<file path="config.mk">
export PLATFORM = asap7
export DESIGN_NAME = par_serializer
export DESIGN_NICKNAME = d
export VERILOG_FILES = /design/src/rtl/ser_pkg.sv /design/src/rtl/ser_parity_calc.sv /design/src/rtl/par_serializer.sv
export SDC_FILE = /design/constraint.sdc
export NUM_CORES = 1
export LEC_CHECK = 0
export ABC_AREA = 1
export BUFFER_PORTS_ARGS = -buffer_cell BUFx3_ASAP7_75t_R
export CAP_MARGIN = 20
export CORE_MARGIN = 1
export CORE_UTILIZATION = 56
export CORNER = WC
export DETAILED_ROUTE_END_ITERATION = 7
export PLACE_DENSITY = 0.92
export SLEW_MARGIN = 20
export SYNTH_ARGS = -nofsm -noshare
export SYNTH_HDL_FRONTEND = slang
export SYNTH_SLANG_ARGS = --single-unit
</file>
<file path="constraint.sdc">
# times in ps, capacitances in fF
create_clock -name clk -period 330 [get_ports clk]
set_clock_uncertainty 5 [all_clocks]
set_input_delay 0 -clock clk [delete_from_list [all_inputs] [get_ports clk]]
set_output_delay 0 -clock clk [all_outputs]
set_load 5 [all_outputs]
</file>
<file path="src/rtl/ser_pkg.sv">
// Shared constants and helpers for the UART TX parallel-to-serial path.
// Optional parity generation is enabled with the SER_PARITY_EN macro.
package ser_pkg;

  localparam logic PAR_EVEN = 1'b0;
  localparam logic PAR_ODD  = 1'b1;

  localparam int LSB_FIRST       = 0;
  localparam int MSB_FIRST_ORDER = 1;

  function automatic int cnt_width(input int w);
    return (w <= 2) ? 1 : $clog2(w);
  endfunction

endpackage

</file>
<file path="src/rtl/ser_parity_calc.sv">
// Combinational parity of a word; type 0 = even, 1 = odd.
// Only instantiated when SER_PARITY_EN is defined.
module ser_parity_calc
  import ser_pkg::*;
#(
  parameter int DATA_WIDTH = 8
) (
  input  logic [DATA_WIDTH-1:0] word_i,
  input  logic                  type_i,
  output logic                  par_o
);

  assign par_o = (^word_i) ^ (type_i == PAR_ODD);

endmodule

</file>
<file path="src/rtl/par_serializer.sv">
// Double-buffered parallel-to-serial converter for the UART TX path.
// Define SER_PARITY_EN to add the par_type/par_bit parity ports.
module par_serializer
  import ser_pkg::*;
#(
  parameter int DATA_WIDTH = 8,
  parameter int MSB_FIRST  = 0
) (
  input  logic                  clk,
  input  logic                  rst_n,
  input  logic                  data_valid,
  input  logic                  busy,
  input  logic [DATA_WIDTH-1:0] data_in,
  input  logic                  ser_en,
  output logic                  ser_data,
  output logic                  ser_done,
  output logic                  ser_active
`ifdef SER_PARITY_EN
  ,
  input  logic                  par_type,
  output logic                  par_bit
`endif
);

  localparam int CW = cnt_width(DATA_WIDTH);
  localparam logic [CW-1:0] LAST = CW'(DATA_WIDTH - 1);
  localparam logic [CW-1:0] ONE  = CW'(1);

  logic [DATA_WIDTH-1:0] hold_q, hold_d;
  logic [DATA_WIDTH-1:0] frame_q, frame_d;
  logic [CW-1:0]         cnt_q, cnt_d;
  logic                  data_q, data_d;
  logic                  done_q, done_d;
  logic [CW-1:0]         sel;
  logic                  first_bit;
  logic                  start;

  assign start = ser_en && (cnt_q == '0);

  assign first_bit = (MSB_FIRST == MSB_FIRST_ORDER)
                   ? hold_q[DATA_WIDTH-1]
                   : hold_q[0];

  assign sel = (MSB_FIRST == MSB_FIRST_ORDER)
             ? LAST - cnt_q
             : cnt_q;

  always_comb begin
    hold_d  = hold_q;
    frame_d = frame_q;
    cnt_d   = '0;
    data_d  = 1'b0;
    done_d  = 1'b0;
    if (data_valid && !busy)
      hold_d = data_in;
    if (ser_en) begin
      if (cnt_q == '0) begin
        // frame takes the pre-load word; a same-edge load waits
        frame_d = hold_q;
        data_d  = first_bit;
        cnt_d   = ONE;
      end else begin
        data_d = frame_q[sel];
        if (cnt_q == LAST) begin
          done_d = 1'b1;
          cnt_d  = '0;
        end else begin
          cnt_d = cnt_q + ONE;
        end
      end
    end
  end

  always_ff @(posedge clk or negedge rst_n) begin
    if (!rst_n) begin
      hold_q  <= '0;
      frame_q <= '0;
      cnt_q   <= '0;
      data_q  <= 1'b0;
      done_q  <= 1'b0;
    end else begin
      hold_q  <= hold_d;
      frame_q <= frame_d;
      cnt_q   <= cnt_d;
      data_q  <= data_d;
      done_q  <= done_d;
    end
  end

  assign ser_data   = data_q;
  assign ser_done   = done_q;
  assign ser_active = (cnt_q != '0);

`ifdef SER_PARITY_EN
  logic par_calc;
  logic par_q;

  ser_parity_calc #(
    .DATA_WIDTH(DATA_WIDTH)
  ) u_par (
    .word_i(hold_q),
    .type_i(par_type),
    .par_o (par_calc)
  );

  always_ff @(posedge clk or negedge rst_n) begin
    if (!rst_n)
      par_q <= 1'b0;
    else if (start)
      par_q <= par_calc;
  end

  assign par_bit = par_q;
`else
  logic unused_start;
  assign unused_start = start;
`endif

endmodule

</file>
==> results.yml, run 1 <==
place:
  numPortBuffers: 15
  hpwl_um: 173
  place.gp.congestion: 0.489
yosys:
  avgSynthCellArea_um2: 0.154
  synth_seq_cells: 20
  synth_area_um2: 14.4
  synth_cell_type_count: 18
  yosys_warnings: 1
  yosysSeqAreaShare_pct: 52.5
  synthCells: 94
cells_and_area:
  final_nets: 185
  syn2layout_area_growth_pct: 43.2
  final_util_pct: 84.7
  n_antenna_cell: 0
  drive_above_1_share_pct: 44.4
global_routing:
  grt_use_total_pct: 8.06
  gr-total-overflow: 0
  grt_pass1_wl_um: 489
  grt_pass1_vias: 1121
  grt_max_degree: 21
timing:
  hold_viol: 0
  tns_ps: 0
  finalSetupViolations: 0
  rsz0062_at_grt: "no"
  slew_headroom_pct: 59.5
  fmax_mhz: 3150
  maxSlewViolCount: 0
  period_share_pct: 96.1
  fin_crit_ps: 317
  tightestPinTransition_ps: 130
critical_path:
  r2r_slack_ps: 16
  cp-start-kind: "flip-flop"
  cp.arrival_ps: 312
  path_class: "flip-flop to output port"
  crit_path_end_kind: "output port"
  cp_slowest_cell: "DFFASRHQNx1"
  cp.required_ps: 325
  cp_max_fo: 7
  reg2reg_depth: 4
  critical-path-max-stage-delay_ps: 102
  reg2reg_to: "frame_q[2]$_DFFE_PN0P_"
  cp_cell_sequence: "BUFx6f, INVx3, OR3x1, BUFx3"
  reg2reg_from: "cnt_q[1]$_DFF_PN0_"
  worstSetupEndpoint: "ser_active"
  crit_start: "cnt_q[0]$_DFF_PN0_"
run_status:
  status: "finished clean"
routing:
  drc: 0
  wire_per_inst_um: 1.44
  drtPass1Iterations: 4
  vias: 1120
  detail_route.vias_per_cell: 5.41
  routed_wl_um: 298
  drt-initial-drc-count: 13
  drt.antenna.violating_nets: 0
floorplanning:
  die_h_um: 7.08
  pin_count: 16
  initial_core_util_pct: 59.1
  die_w_um: 7.08
  rows: 18
  coreArea_um2: 24.4
  die_area_um2: 50.1
clock_network:
  numCtsBuffers: 3
  cts_root_buf: "BUFx2"
  clk_latency_ps: 70
  htree_levels: 1
  clkTransAtPathRegs_ps: 49
  cts_buffer_depth: 2
  cts.sinks: 20
  cts_tree: "built"
power:
  ir_worst_vdd_v: 0.00319
  p_leak_uw: 0.200
  p_per_area_nw_per_um2: 6510
  totalPowerFinal_uw: 135
min_path:
  hp-class: "input pin to flip-flop"
flow_run:
  maxCapViolations: 0
==> through the flow <==
stage | instance area [um^2] | hold WS (ps) | setup slack [ps] | instances
after floorplan | 15.3 | -33.2 | 36.5 | 113
after global placement | 17.2 | 8.59 | 31.6 | 164
after detailed placement | 17.2 | 8.76 | 24.2 | 164
after CTS | 20.3 | 1.16 | 1.96 | 204
after global routing | 20.7 | 18.4 | 1.89 | 207
final | 20.7 | 18.6 | 12.8 | 207
==> cell usage after synthesis <==
cell / n / share of area [%]
AOI211x1: 1 / 1.2
OA21x2: 4 / 2.8
AO21x1: 6 / 3.6
AND3x1: 8 / 4.8
AOI21x1: 2 / 1.6
AND2x2: 5 / 3.0
DFFASRHQNx1: 20 / 53
INVx1: 14 / 4.2
OR3x1: 1 / 0.61
NAND2x2: 3 / 3.0
NAND2x1: 6 / 3.6
BUFx6f: 3 / 3.0
TIEHIx1: 1 / 0.30
NOR2x1: 6 / 3.6
AND4x1: 1 / 0.71
BUFx12f: 1 / 1.8
OAI21x1: 11 / 8.9
INVx2: 1 / 0.40
==> timing repair <==
item                                   in CTS  in global routing
resized for setup                           2                  5
pin swaps                                   0                  0
setup endpoints to repair                   1                  1
hold buffers                               36                  1
setup buffers                               0                  2
endpoints found under the hold margin      35                  1
==> logic make-up (layout without fill, tap and decap cells) <==
logic type,Yosys count,count (layout),share of synthesized area (%)
AO/OA/AOI/OAI,24,24,18.2
other,1,20,0.303
buffers and inverters,19,77,9.49
AND/OR/NAND/NOR,30,30,19.5
flip-flops,20,20,52.5
==> how the worst min path moves through the flow <==
stage                start                 end  depth (start not counted)
floorplan            rst_n  cnt_q[0]$_DFF_PN0_                          0
global placement     rst_n  ser_done$_DFF_PN0_                          1
detailed placement   rst_n  ser_done$_DFF_PN0_                          1
CTS                  rst_n  ser_done$_DFF_PN0_                          4
global route        ser_en  cnt_q[2]$_DFF_PN0_                          5
finish              ser_en  cnt_q[2]$_DFF_PN0_                          5
==> routing by layer <==
metal	up-vias	track usage [%]	wire length (um)
M5	0	2.90	7
M3	87	18.6	169
M2	593	14.3	88
M7	-	0	0
M4	9	3.26	32
M1	431	-	-
M6	0	0	0
==> area by class of cell <==
type                    instances  area, um^2
well taps                      36        1.05
inverters                      15       0.700
fillers                        90        3.73
repair buffers                 58        4.64
multi-input cells              54        5.44
clock buffers                   4       0.394
tie cells                      20       0.875
flip-flops and latches         20        7.58
==> critical path: cells and delay by family, from the launching register on <==
family	cells	cell delay, ps
buf+inv	3	95
flops	1	102
simple gates	1	45
==> state kept, by name (all words and copies together), names as in the netlist <==
name      cells
ser_done      1
cnt_q         3
hold_q        8
frame_q       7
ser_data      1
==> power by group <==
part / switching (uW) / internal [uW]
registers: 5.02 / 54.9
clock network: 16.8 / 15.3
logic: 21.6 / 20.8
total: 43.4 / 91.0
==> cells in the final DEF (no fill, tap or decap) <==
| cell type | instances |
|---|---|
| BUFx2 | 43 |
| DFFASRHQNx1 | 20 |
| TIEHIx1 | 20 |
| BUFx3 | 15 |
| INVx1 | 13 |
| OAI21x1 | 11 |
| AND3x1 | 8 |
| NOR2x1 | 6 |
| NAND2x1 | 6 |
| AO21x1 | 6 |
| AND2x2 | 5 |
| OA21x2 | 4 |
| NAND2x2 | 3 |
| AOI21x1 | 2 |
| BUFx6f | 2 |
| INVx3 | 1 |
| INVx2 | 1 |
| OR3x1 | 1 |
| AOI211x1 | 1 |
| AND4x1 | 1 |
| BUFx8 | 1 |
| BUFx4f | 1 |
(Power assumes the default switching activity.)
==> run 2, diff against run 1 <==
- clock period: 330 -> 350 ps (I/O delays scaled with it)
==> results.yml, run 2 (synthesized netlist as in run 1, its figures left out) <==
critical_path:
  path_class: "flip-flop to output port"
  reg2reg_to: "frame_q[2]$_DFFE_PN0P_"
  cp.required_ps: 345
  cp.arrival_ps: 325
  cp_max_fo: 7
  crit_path_end_kind: "output port"
  reg2reg_depth: 4
  cp-start-kind: "flip-flop"
  r2r_slack_ps: 37
  reg2reg_from: "cnt_q[2]$_DFF_PN0_"
clock_network:
  cts_root_buf: "BUFx2"
  post-cts-setup-buffers: 0
  cts_buffer_depth: 2
  clk_latency_ps: 68
  cts_tree: "built"
  numCtsBuffers: 3
  clkTransAtPathRegs_ps: 50
  cts.sinks: 20
  htree_levels: 1
power:
  ir_worst_vdd_v: 0.00310
  p_sw_share_pct: 33.5
  totalPowerFinal_uw: 117
  p_leak_uw: 0.188
  p_per_area_nw_per_um2: 5820
  p_int_uw: 77.3
  p_comb_share_pct: 33.0
  seqPwrFrac_pct: 48.2
  clkPwrFrac_pct: 18.8
  power.switching_uw: 39.1
timing:
  hold_viol: 0
  finalSetupViolations: 0
  slew_headroom_pct: 59.6
  period_share_pct: 94.3
  tns_ps: 0
  tightestPinTransition_ps: 129
  rsz0062_at_grt: "no"
  maxSlewViolCount: 0
  fmax_mhz: 3030
  fin_crit_ps: 330
  whs_ps: 0.926
cells_and_area:
  fill_cells: 95
  final_common_cell: "BUFx2"
  syn2layout_area_growth_pct: 38.8
  largest-register: "hold_q"
  regArea_um2: 7.58
  reg.largest.list: "hold_q: 8 flops, frame_q: 7 flops, cnt_q: 3 flops"
  layout_common_cells: "39 x BUFx2, 20 x DFFASRHQNx1, 20 x TIEHIx1"
  largest_reg_flops: 8
  n_antenna_cell: 0
  multi_input_area_um2: 5.44
  final_nets: 181
  drive_above_1_share_pct: 42.2
min_path:
  hp-class: "input pin to async pin"
routing:
  vias: 1060
  drt-initial-drc-count: 43
  drt.antenna.violating_nets: 0
  drtPass1Iterations: 2
  drc: 0
  wire_per_inst_um: 1.39
  routed_wl_um: 280
  detail_route.vias_per_cell: 5.25
global_routing:
  grt_use_total_pct: 7.79
  gr-total-overflow: 0
  grt_pass1_wl_um: 479
  grt_max_degree: 21
  grt_pass1_vias: 1066
floorplanning:
  die_h_um: 7.08
  die_area_um2: 50.1
  pin_count: 16
  rows: 18
  die_w_um: 7.08
  coreArea_um2: 24.4
  initial_core_util_pct: 59.1
place:
  hpwl_um: 170
  place.gp.congestion: 0.490
  numPortBuffers: 15
flow_run:
  maxCapViolations: 0
run_status:
  status: "finished clean"
-- run 2: changes by cell type in the layout (fill, tap and decap cells not counted) --
cell	previous run	this run
BUFx6f	2	0
INVx3	1	0
INVx1	13	14
BUFx2	43	39
BUFx8	1	0
BUFx3	15	18
BUFx4f	1	0
-- run 2: final cells by class --
type,count,share of cell area (%)
clock buffer,3,1.09
inverter,15,3.35
multi-input combinational,54,27.1
sequential,20,37.8
tap,36,5.24
tie,20,4.37
timing repair buffer,54,21.0
-- run 2: per-stage QoR --
stage / std cells / area [um^2] / utilization (%) / setup WS (ps)
floorplan: 113 / 15.3 / - / 56.5
global placement: 164 / 17.2 / 70.6 / 51.7
detailed placement: 164 / 17.2 / 70.6 / 46.7
CTS: 202 / 20.0 / 82.0 / 10.1
global route: 202 / 20.0 / 82.1 / 10.2
finish: 202 / 20.0 / 82.1 / 19.9
-- run 2: how the worst max path moves through the flow --
stage	depth (start not counted)	startpoint	end	slack (ps)
6_report	4	cnt_q[0]$_DFF_PN0_	ser_active	20
5_1_grt	4	cnt_q[1]$_DFF_PN0_	ser_active	10
4_1_cts	4	cnt_q[1]$_DFF_PN0_	ser_active	10
3_5_place_dp	6	cnt_q[0]$_DFF_PN0_	ser_data$_DFF_PN0_	47
3_3_place_gp	6	cnt_q[0]$_DFF_PN0_	ser_data$_DFF_PN0_	52
2_1_floorplan	6	cnt_q[0]$_DFF_PN0_	frame_q[7]$_DFFE_PN0P_	57
-- run 2: worst max-delay path, stage by stage, from the launching register on --
cell and delay, ps:
DFFASRHQNx1 97, BUFx3 45, INVx2 27, OR3x1 49, BUFx3 37
-- run 2: power groups by stage --
stage                     Sequential, uW  Clock, uW  Combinational, uW
after global placement              57.3          0               30.4
after CTS                           56.2       22.1               37.4
after detailed placement            57.5          0               30.8
after floorplan                     56.9          0               26.2
after global routing                56.7       23.5               40.3
final                               56.2       21.9               38.4
-- run 2: repair_timing --
| action | in CTS | in global routing |
|---|---|---|
| endpoints found under the hold margin | 35 | 0 |
| hold buffers | 35 | 0 |
| resized for setup | 0 | 2 |
| setup endpoints to repair | 0 | 1 |
-- run 2: metal layers --
layer / wire length, um / GRT usage [%] / vias to the layer above / part of all wire (%)
M7: 0 / 0 / - / 0
M6: 0 / 0 / 0 / 0
M5: 7 / 2.73 / 0 / 2.5
M4: 28 / 3.26 / 7 / 10
M3: 156 / 17.9 / 62 / 56
M2: 88 / 13.9 / 569 / 31
M1: - / - / 422 / -
==> run 3, diff against run 2 <==
- CORE_MARGIN: 1 -> 2.5
==> results.yml, run 3 (synthesized netlist as in run 1, its figures left out) <==
run_status:
  status: "finished clean"
clock_network:
  cts_root_buf: "BUFx2"
  clkTransAtPathRegs_ps: 51
  numCtsBuffers: 3
  htree_levels: 1
  cts.sinks: 20
  cts_buffer_depth: 2
  clk_latency_ps: 70
  cts_tree: "built"
routing:
  drt-initial-drc-count: 25
  routed_wl_um: 306
  vias: 1098
  drt.antenna.violating_nets: 0
  drtPass1Iterations: 2
  detail_route.vias_per_cell: 5.36
  wire_per_inst_um: 1.49
  drc: 0
global_routing:
  grt_max_degree: 21
  grt_pass1_vias: 1031
  grt_use_total_pct: 3.99
  gr-total-overflow: 0
  grt_pass1_wl_um: 505
power:
  p_comb_share_pct: 31.0
  p_per_area_nw_per_um2: 6150
  ir_worst_vdd_v: 0.00377
  clkPwrFrac_pct: 24.0
  p_int_uw: 84.9
  power.switching_uw: 40.1
  p_leak_uw: 0.193
  p_sw_share_pct: 32.0
  seqPwrFrac_pct: 45.0
cells_and_area:
  reg.largest.list: "hold_q: 8 flops, frame_q: 7 flops, cnt_q: 3 flops"
  layout_common_cells: "41 x BUFx2, 20 x DFFASRHQNx1, 20 x TIEHIx1"
  syn2layout_area_growth_pct: 41.0
  final_nets: 183
  largest-register: "hold_q"
  final_common_cell: "BUFx2"
  drive_above_1_share_pct: 43.2
  fin_area_um2: 20.4
  largest_reg_flops: 8
  n_antenna_cell: 0
timing:
  slew_headroom_pct: 60.2
  fmax_mhz: 3020
  finalSetupViolations: 0
  rsz0062_at_grt: "no"
  period_share_pct: 94.5
  fin_ws_ps: 19.3
  tightestPinTransition_ps: 127
  tns_ps: 0
  fin_crit_ps: 331
  whs_ps: 21.8
  maxSlewViolCount: 0
  hold_viol: 0
floorplanning:
  die_w_um: 10.1
  initial_core_util_pct: 59.1
  die_area_um2: 102
  coreArea_um2: 24.4
  die_h_um: 10.1
  rows: 18
  pin_count: 16
critical_path:
  cp_max_fo: 7
  cp-start-kind: "flip-flop"
  cp_cell_sequence: "BUFx3, INVx2, OR3x1, BUFx3"
  crit_start: "cnt_q[0]$_DFF_PN0_"
  cp.arrival_ps: 326
  crit_top_cell: "BUFx3"
  cp_slowest_cell: "DFFASRHQNx1"
  r2r_slack_ps: 37
  cp.required_ps: 345
  path_class: "flip-flop to output port"
  critical-path-max-stage-delay_ps: 98
  crit_path_end_kind: "output port"
  reg2reg_from: "cnt_q[1]$_DFF_PN0_"
place:
  place.gp.congestion: 0.489
  hpwl_um: 184
  numPortBuffers: 15
  dpl_cell_area_um2: 17.2
  dp_slack_ps: 46.3
min_path:
  worstHoldStart: "data_valid"
  hp-class: "input pin to flip-flop"
flow_run:
  maxCapViolations: 0
[run 3: changes by cell type in the layout (fill, tap and decap cells not counted)]
| cell | delta |
|---|---|
| BUFx8 | +1 |
| BUFx2 | +2 |
[run 3: what timing repair did]
item                       in CTS  in global routing
setup buffers                   0                  0
hold buffers                   35                  2
setup endpoints to repair       0                  1
hold endpoints to repair       35                  3
resized for setup               0                  2
[run 3: critical path, delay by kind of cell, from the launching register on]
family | cells | cell delay, ps
flops | 1 | 98
simple gates | 1 | 48
buf+inv | 3 | 109
[run 3: worst paths after layout]
| path | end | depth (start not counted) |
|---|---|---|
| worst min register to register | frame_q[2]$_DFFE_PN0P_ | 1 |
| worst max-delay path | ser_active | 4 |
| worst min-delay path | hold_q[0]$_DFFE_PN0P_ | 4 |
| worst max register to register | frame_q[6]$_DFFE_PN0P_ | 4 |
| max in group asynchronous | frame_q[5]$_DFFE_PN0P_ | 5 |
| min in group asynchronous | frame_q[2]$_DFFE_PN0P_ | 5 |
[run 3: metrics by stage]
| step | utilization (%) | power, uW | cells |
|---|---|---|---|
| finish | 83.4 | 125 | 205 |
| global route | 83.4 | 130 | 205 |
| CTS | 82.7 | 123 | 203 |
| detailed placement | 70.6 | 88.4 | 164 |
| global placement | 70.6 | 87.8 | 164 |
| floorplan | - | 83.0 | 113 |
[run 3: area by class of cell]
class,count,area [um^2]
clock buffers,4,0.394
fillers,91,4.05
inverters,15,0.671
multi-input cells,54,5.44
flip-flops and latches,20,7.58
well taps,36,1.05
tie cells,20,0.875
repair buffers,56,4.34
[run 3: metal layers]
layer | vias up | routed length [um] | global-route usage, %
M1 | 427 | - | -
M6 | 0 | 0 | 0
M2 | 574 | 98 | 8.09
M4 | 12 | 51 | 2.29
M5 | 0 | 14 | 2.19
M7 | - | 0 | 0
M3 | 85 | 142 | 7.16
[run 3: power groups by stage]
stage               Clock, uW  Sequential (uW)  Combinational (uW)
floorplan                   0             56.9                26.2
global placement            0             57.3                30.5
finish                   30.0             56.4                38.8
global route             32.0             56.8                40.8
CTS                      29.5             56.1                37.5
detailed placement          0             57.4                31.0
